==> src/rtl/alu_op_stage.sv <==
// Operand/flag staging stage around a 16-bit ALU.
// Latches operands from a shared bus while idle, drives the ALU for EXEC_CYCLES cycles,
// then registers the result and carry/zero flags and pulses result_valid for one cycle.
module alu_op_stage #(
  parameter int unsigned WIDTH       = 16,
  parameter int unsigned SEL_W       = 5,
  parameter int unsigned EXEC_CYCLES = 1
) (
  input  logic             clk,
  input  logic             rst_n,
  input  logic [WIDTH-1:0] bus_in,
  input  logic             load_a,
  input  logic             load_b,
  input  logic             op_valid,
  input  logic [SEL_W-1:0] op_sel,
  input  logic             use_carry,
  input  logic             clear_flags,
  output logic             op_ready,
  output logic [WIDTH-1:0] in_1,
  output logic [WIDTH-1:0] in_2,
  output logic [SEL_W-1:0] select,
  output logic             enable,
  output logic             carry_in,
  input  logic [WIDTH-1:0] alu_data,
  input  logic             alu_carry,
  input  logic             alu_zero,
  output logic [WIDTH-1:0] result,
  output logic             result_valid,
  output logic             flag_c,
  output logic             flag_z
);

  localparam int unsigned CntW = (EXEC_CYCLES > 1) ? $clog2(EXEC_CYCLES) : 1;
  localparam logic [CntW-1:0] CntLoad = CntW'(EXEC_CYCLES - 1);

  typedef enum logic [1:0] {StIdle, StExec, StDone} state_e;

  state_e           state_q, state_d;
  logic [CntW-1:0]  cnt_q, cnt_d;
  logic [WIDTH-1:0] in_1_q, in_1_d;
  logic [WIDTH-1:0] in_2_q, in_2_d;
  logic [SEL_W-1:0] select_q, select_d;
  logic             carry_in_q, carry_in_d;
  logic [WIDTH-1:0] result_q, result_d;
  logic             flag_c_q, flag_c_d;
  logic             flag_z_q, flag_z_d;
  logic             capture;

  // Next-state: operand/opcode capture in idle, execute countdown, result/flag capture.
  always_comb begin
    state_d    = state_q;
    cnt_d      = cnt_q;
    in_1_d     = in_1_q;
    in_2_d     = in_2_q;
    select_d   = select_q;
    carry_in_d = carry_in_q;
    result_d   = result_q;
    capture    = 1'b0;

    unique case (state_q)
      StIdle: begin
        if (load_a) in_1_d = bus_in;
        if (load_b) in_2_d = bus_in;
        if (op_valid) begin
          select_d   = op_sel;
          // Uses the flag as it stands before any same-cycle clear_flags.
          carry_in_d = use_carry & flag_c_q;
          cnt_d      = CntLoad;
          state_d    = StExec;
        end
      end
      StExec: begin
        if (cnt_q == '0) begin
          result_d = alu_data;
          capture  = 1'b1;
          state_d  = StDone;
        end else begin
          cnt_d = cnt_q - CntW'(1);
        end
      end
      StDone: begin
        state_d = StIdle;
      end
      default: begin
        state_d = StIdle;
      end
    endcase

    // A capture on the same edge as clear_flags takes priority.
    if (capture) begin
      flag_c_d = alu_carry;
      flag_z_d = alu_zero;
    end else if (clear_flags) begin
      flag_c_d = 1'b0;
      flag_z_d = 1'b0;
    end else begin
      flag_c_d = flag_c_q;
      flag_z_d = flag_z_q;
    end
  end

  // State and datapath registers, cleared asynchronously.
  always_ff @(posedge clk or negedge rst_n) begin
    if (!rst_n) begin
      state_q    <= StIdle;
      cnt_q      <= '0;
      in_1_q     <= '0;
      in_2_q     <= '0;
      select_q   <= '0;
      carry_in_q <= 1'b0;
      result_q   <= '0;
      flag_c_q   <= 1'b0;
      flag_z_q   <= 1'b0;
    end else begin
      state_q    <= state_d;
      cnt_q      <= cnt_d;
      in_1_q     <= in_1_d;
      in_2_q     <= in_2_d;
      select_q   <= select_d;
      carry_in_q <= carry_in_d;
      result_q   <= result_d;
      flag_c_q   <= flag_c_d;
      flag_z_q   <= flag_z_d;
    end
  end

  // Outputs decoded from registered state; op_ready stays low while reset is held.
  always_comb begin
    op_ready     = (state_q == StIdle) & rst_n;
    enable       = (state_q == StExec);
    result_valid = (state_q == StDone);
    in_1         = in_1_q;
    in_2         = in_2_q;
    select       = select_q;
    carry_in     = carry_in_q;
    result       = result_q;
    flag_c       = flag_c_q;
    flag_z       = flag_z_q;
  end

endmodule

==> config.mk <==
export PLATFORM = asap7
export DESIGN_NAME = alu_op_stage
export DESIGN_NICKNAME = d
export VERILOG_FILES = /design/src/rtl/alu_op_stage.sv
export SDC_FILE = /design/constraint.sdc
export NUM_CORES = 1
export LEC_CHECK = 0
export BUFFER_PORTS_ARGS = -buffer_cell BUFx2_ASAP7_75t_R
export CAP_MARGIN = 0
export CORE_ASPECT_RATIO = 0.75
export CORE_MARGIN = 1
export CORE_UTILIZATION = 43
export CORNER = WC
export CTS_CLUSTER_DIAMETER = 25
export DETAILED_ROUTE_END_ITERATION = 6
export HOLD_SLACK_MARGIN = 15.0
export PLACE_DENSITY = 0.76
export RECOVER_POWER = 100
export SYNTH_ARGS = -nofsm -noshare
export SYNTH_HDL_FRONTEND = slang
export SYNTH_SLANG_ARGS = --single-unit
==> constraint.sdc <==
# times in ps, capacitances in fF
create_clock -name clk -period 454 [get_ports clk]
set_clock_uncertainty 20 [all_clocks]
set_input_delay 45.4 -clock clk [delete_from_list [all_inputs] [get_ports clk]]
set_output_delay 45.4 -clock clk [all_outputs]
set_load 0.5 [all_outputs]
# Word-level counts from Yosys, hierarchy flattened
# Index checks and enable logic that the tools add are counted.
[classes] add_sub_neg=1 n_eq_ne=4 mux=11 bitwise=3 reduce_logical=9
[ops] operator="$reduce_and 2->1" n=6
[ops] operator="$mux 1" n=7
[ops] operator="$mux 2" n=2
[ops] operator="$ne 2x2->1 const B" n=2
[ops] operator="$pmux 2 s2" n=1
[ops] operator="$reduce_bool 2->1" n=2
[ops] operator="$and 1x1->1" n=2
[ops] operator="$eq 2x1->1 const B" n=1
[ops] operator="$eq 2x2->1 const B" n=1
[ops] operator="$logic_not 2->1" n=1
[ops] operator="$pmux 1 s2" n=1
[ops] operator="$not 1->1" n=1
[ops] operator="$sub 1x1->1 const B" n=1
[word_totals] ff_bits=59 inputBits=46 output_inout_bits=59

# Longest topological paths before layout
# Gate-level depths: netlist of run 1.
[logic_depth] ltp_word=3 ltp_mapped=5 depth_no_buf=3

# Least setup slack after synthesis of run 1
# Ideal clock, no wire load.
[synth_path] path_type="register to register" start="register state_q[0]" end="register result_q[10], in the netlist result[10]" t_arrival_ps=260.6 required_ps=399.5 setup_slack_ps=138.8 path_stages_with_launch=6 synth_period_minus_slack_ps=315.2 path_cell_list="DFFASRHQNx1 -> INVx1 -> BUFx6f -> NAND2x1 -> BUFx6f -> AO21x1"
[synth_between] elab_chain_len=2
[synth_lines] element="start: declaration" line_no="38" source="state_e state_q, state_d;"
[synth_lines] element="start signal: assignment" line_no="105" source="state_q <= StIdle;"
[synth_lines] element="start signal: assignment" line_no="115" source="state_q <= state_d;"
[synth_lines] element="$eq 2x1->1" line_no="60" source="unique case (state_q)"
[synth_lines] element="$reduce_and 2->1 (no line)"
[synth_lines] element="end signal: assignment" line_no="121" source="result_q <= result_d;"
[synth_lines] element="end: declaration" line_no="44" source="logic [WIDTH-1:0] result_q, result_d;"
# Every way passes these cells.
# A chain may end at the register's enable or synchronous reset.

# Worst setup path after layout of run 1
[layout_path] start="register state_q[0]" end="output result_valid"
[layout_between] elab_chain_len=1
[layout_lines] element="$eq 2x2->1" line_no="131" source="result_valid = (state_q == StDone);"
[layout_lines] element="end: declaration" line_no="28" source="output logic result_valid,"
# Every way passes these cells.

==> metrics, run 1 <==
status=complete, but fails checks; failing checks=slew limit; Num CTS Buffers=9; Final setup viols=0; critical path endpoint category=primary output; TritonCTS clock tree=built; Clk Latency, worst-skew pair=85 ps; die width=12.7 microns; Crit path required time=389 ps; synthesized instance count=253; worst hold stages=4; CP top delay family=buffers and inverters; Vias/cell=5.52; P_leak=509 nW; Root Driver=BUFx4; worst reg2reg startpoint=state_q[1]; ANT nets after route=0; worst endpoint data arrival time=360 ps; vias in the first global route=3183; Longest Clk Path Bufs=2; fmax=2350 MHz; sequential share of the synthesized area=0.593; Netlist cell types=16; Ports=105; Yosys Warn Count=1; Layout fillers=433; CTS Sinks=58; FFs w/ async S/R, synth=1.00; relative slew slack=-0.185; die height=10.0 microns; Reg2Reg Setup Slack=59 ps; die area=128 sq um; port buffer count=104; Max FO, Critical Path=19; WS Path Type=flop to primary output; fin cells=561; H-tree depth=3; Hold Path Sink=in_2[1]; slowest CP cell=DFFASRHQNx1; Post-synth top cells=INVx1 (60), DFFASRHQNx1 (58), AO21x1 (53); RSZ-0062 raised after global routing=no; layout cell share with drive strength beyond 1=0.421; antenna cell count=0; critical-path cell list=INVx1 -> BUFx3 -> NOR2x1 -> BUFx2; GR Util All Layers=0.0823; first-pass GRT wire length=1.37 mm; Power Density=7090 mW/mm^2; placed cell count=463; Clock transition at path regs=30 ps; Slowest Stage Delay on Critical Path=116 ps; Routed WL per cell=1.49 microns; Avg Inst Size Synth=0.147 sq um; hold path startpoint=bus_in[1]; largest net degree at the start of global routing=59; total length of routed wires=835 microns; VDD IR max=3.39 mV; post-synthesis sequential element count=58; count leader, synth=INVx1; share of the synthesized area in the top cell type=0.593; Least-Margin Pin Slew=379 ps; P&R area growth vs syn=49.5%; drt initial violations=46; Worst setup SP type=flop; final hold vios=0; routability congestion estimate=0.542; num rows=29; number of detailed-route iterations in the first pass=3; Initial Util=0.443; Hold Path Class=primary input to flop; crit path buf inv count=3; DR vias=3099; R2R Path End=flag_z; Residual DRC=0; synthesized cell area=37.1 sq um; Period minus WS final=425 ps; Max Slew Vio Count=59; DPL Wire Length=567 microns; ys flop type=DFFASRHQNx1; Tcrit/Tclk final=0.937; main area contributors after synthesis=DFFASRHQNx1 (59%), AO21x1 (13%), NOR2x1 (9.4%), INVx1 (7.1%), AND3x1 (4.7%); core box area=83.7 sq um; setup TNS=0 ps; largest area contributor in the netlist=DFFASRHQNx1; Overflow after GRT=0; Nets=546; Max Cap Viol=0; R2R depth=4
[flip-flops by register name, summed over array words and instances (netlist names)]
| signal | cells |
|---|---|
| carry_in | 1 |
| flag_c | 1 |
| flag_z | 1 |
| in_1 | 16 |
| in_2 | 16 |
| result | 16 |
| select | 5 |
| state_q | 2 |
[final cells by class]
type,instances,area (sq um),area share
clock buffer,14,1.91,0.0345
tap,58,1.69,0.0305
inverter,60,2.62,0.0473
tie,58,2.54,0.0458
timing repair buffer,193,14.1,0.254
multi-input combinational,120,10.6,0.191
sequential,58,22.0,0.397
[per-layer routing]
layer | GRT usage | vias to the layer above | wire (microns)
M1 | - | 1200 | -
M2 | 0.155 | 1614 | 284
M3 | 0.177 | 199 | 418
M4 | 0.0322 | 86 | 74
M5 | 0.0381 | 0 | 57
M6 | 0 | 0 | 0
M7 | 0 | - | 0
[kinds of logic (layout without fill, tap and decap cells)]
logic type,count (synthesis),in the layout,share of synthesized area
AND/OR/NAND/NOR,63,63,0.155
other,1,58,0.00118
AO/OA/AOI/OAI,57,57,0.136
flip-flops,58,58,0.593
buffers and inverters,74,267,0.114
[worst reg2reg max path, stage delays in order, from the launching register on]
cell and delay [ps]:
DFFASRHQNx1 125, NAND2x1 84, BUFx2 76, AO21x1 37, BUFx2 26
[layout by cell type, fill, tap and decap left out, drive strengths merged]
cell type  count
AND3          22
NOR2          40
BUF          207
AO21          55
OA21           1
TIEHI         58
OAI21          1
DFFASRHQN     58
NAND2          1
INV           60
[metrics by stage]
stage	util	hold WS [ps]	worst slack [ps]	instance area (sq um)	power (mW)
3_3_place_gp	0.570	63.1	103	47.7	0.282
5_1_grt	0.662	16.0	15.7	55.4	0.407
3_5_place_dp	0.570	63.0	98.8	47.7	0.284
4_1_cts	0.666	16.6	6.25	55.8	0.395
6_report	0.662	20.2	28.5	55.4	0.393
2_1_floorplan	-	-2.85	139	39.6	0.237
[repair_timing]
action,CTS,global route
endpoints found under the hold margin,115,0
endpoints found under the setup margin,0,1
resized for setup,0,1
setup buffers,0,0
hold buffers,84,0
[where the power goes]
| group | total (mW) | internal (mW) | switching, mW |
|---|---|---|---|
| logic | 0.128 | 0.0718 | 0.0555 |
| registers | 0.164 | 0.145 | 0.0189 |
| clock network | 0.102 | 0.0623 | 0.0393 |
[worst max path at each step]
stage	endpoint	start	cells past startpoint
after global placement	carry_in	state_q[1]	2
after global routing	result_valid	state_q[0]	4
final	result_valid	state_q[0]	4
after floorplan	result[10]	state_q[0]	5
after detailed placement	carry_in	state_q[1]	2
after CTS	result_valid	state_q[0]	4
Power figures use the tool's default switching activity.
==> inputs of run 2 (changes only) <==
- CORE_UTILIZATION: 43 -> 47
- PLACE_DENSITY: 0.76 -> 0.81
==> run 2 against run 1 <==
Effect of this change:
- the flow still finishes with violations (slew limit)
- register-to-register slack worse by 29 ps
- via count up 6.5%
- flip-flop and latch count unchanged
- die area down 7.0%
- first-iteration DRC count up 100%
- largest power group unchanged
- design area up 5.1%
- core utilization up 9.3 points
- critical path depth unchanged
- maximum frequency up 0.30%
- clock power down 11%
==> metrics, run 2 (synthesis gave the netlist of run 1 again) <==
Overflow after GRT=0; Residual DRC=0; Top Usage Layer GRT=M3; num rows=28; post-CTS setup buffers=0; WS Path Type=flop to flop; Hold Path Class=primary input to flop; Initial Util=0.481; first-pass GRT wire length=1.44 mm; die width=12.3 microns; final hold vios=0; total power draw=395 uW; relative slew slack=-0.188; Layout fillers=373; TritonCTS clock tree=built; routability congestion estimate=0.546; grt M2 use=0.184; total length of routed wires=913 microns; antenna cell count=0; Final setup viols=0; P_leak=548 nW; Max Slew Vio Count=59; critical path endpoint category=flop; Power Density=6780 mW/mm^2; status=complete, but fails checks; most common cell after layout, fill and taps aside=BUFx2; DPL Wire Length=565 microns; Clock transition at path regs=46 ps; Period minus WS final=424 ps; Clk Latency, worst-skew pair=91 ps; routing usage on M3=0.189; failing checks=slew limit; leading cell types in the layout, fill and taps excluded=BUFx2 (242), INVx1 (59), DFFASRHQNx1 (58), TIEHIx1 (58), AO21x1 (53); Routed WL per cell=1.52 microns; Multi-input gate area=10.8 sq um; largest net degree at the start of global routing=59; Max Cap Viol=0; Longest Clk Path Bufs=2; post-route cell area=58.3 sq um; layout cell share with drive strength beyond 1=0.469; drt initial violations=94; RSZ-0062 raised after global routing=no; placed instance area=47.6 sq um; ANT nets after route=0; setup TNS=0 ps; VDD IR max=3.15 mV; Crit path required time=521 ps; Ports=105; Least-Margin Pin Slew=380 ps; H-tree depth=3; Num CTS Buffers=9; FF+latch area=22.0 sq um; worst endpoint data arrival time=491 ps; port buffer count=104; Worst setup SP type=flop; Max FO, Critical Path=32; Tcrit/Tclk final=0.934; core box area=77.2 sq um; Root Driver=BUFx2; die height=9.69 microns; vias in the first global route=3106; DR vias=3300; CTS Sinks=58; number of detailed-route iterations in the first pass=3; fmax=2360 MHz; die area=119 sq um; GR Util All Layers=0.0939; Vias/cell=5.50; P&R area growth vs syn=57.2%; M4 Use GR=0.0346; Nets=586
run 2: changes by cell type in the layout (fill, tap and decap cells not counted), sizes merged:
cell,previous run,this run
BUF,207,248
run 2: worst paths after layout:
check / from / to / slack (ps) / cells after the start
worst max-delay path: state_q[1] / in_1[10] / 30 / 4
worst min-delay path: op_valid / state_q[0] / 27 / 3
worst max register to register: state_q[1] / in_1[10] / 30 / 4
worst min register to register: result[9] / result[9] / 82 / 2
max in group asynchronous: rst_n / in_2[6] / 239 / 4
min in group asynchronous: rst_n / in_2[2] / 88 / 4
run 2: power breakdown:
part	switching, mW	internal (mW)	total, mW
combinational	0.0596	0.0815	0.142
sequential	0.0189	0.144	0.163
clock	0.0405	0.0502	0.0907
run 2: layout make-up:
| class | count | share of cell area |
|---|---|---|
| clock buffers | 15 | 0.0290 |
| inverters | 60 | 0.0453 |
| multi-input cells | 120 | 0.185 |
| flip-flops and latches | 58 | 0.377 |
| well taps | 56 | 0.0280 |
| tie cells | 58 | 0.0435 |
| repair buffers | 233 | 0.292 |
run 2: per-stage QoR:
stage / utilization / cells / setup WS, ps / hold slack (ps)
6_report: 0.755 / 600 / 29.8 / 26.7
5_1_grt: 0.755 / 600 / 13.3 / 21.2
4_1_cts: 0.735 / 578 / 3.42 / -24.3
3_5_place_dp: 0.617 / 461 / 91.6 / 62.9
3_3_place_gp: 0.617 / 461 / 97.9 / 63.5
2_1_floorplan: - / 310 / 139 / -2.85
run 2: timing repair:
action / in CTS / in global routing
gates resized for setup: 0 / 4
setup endpoints to repair: 0 / 2
hold endpoints to repair: 115 / 70
hold buffers: 102 / 22
run 2: routing by layer:
layer,part of all wire,wire [microns],vias to the layer above
M3,0.51,469,236
M2,0.31,286,1693
M4,0.093,85,88
M5,0.078,71,2
M6,0,0,0
M7,0,0,-
M1,-,-,1281
run 2: critical path: stages (launching register included):
cell         delay [ps]
DFFASRHQNx1         123
AND3x2              148
NOR2x1               46
AO21x1               40
BUFx2                29
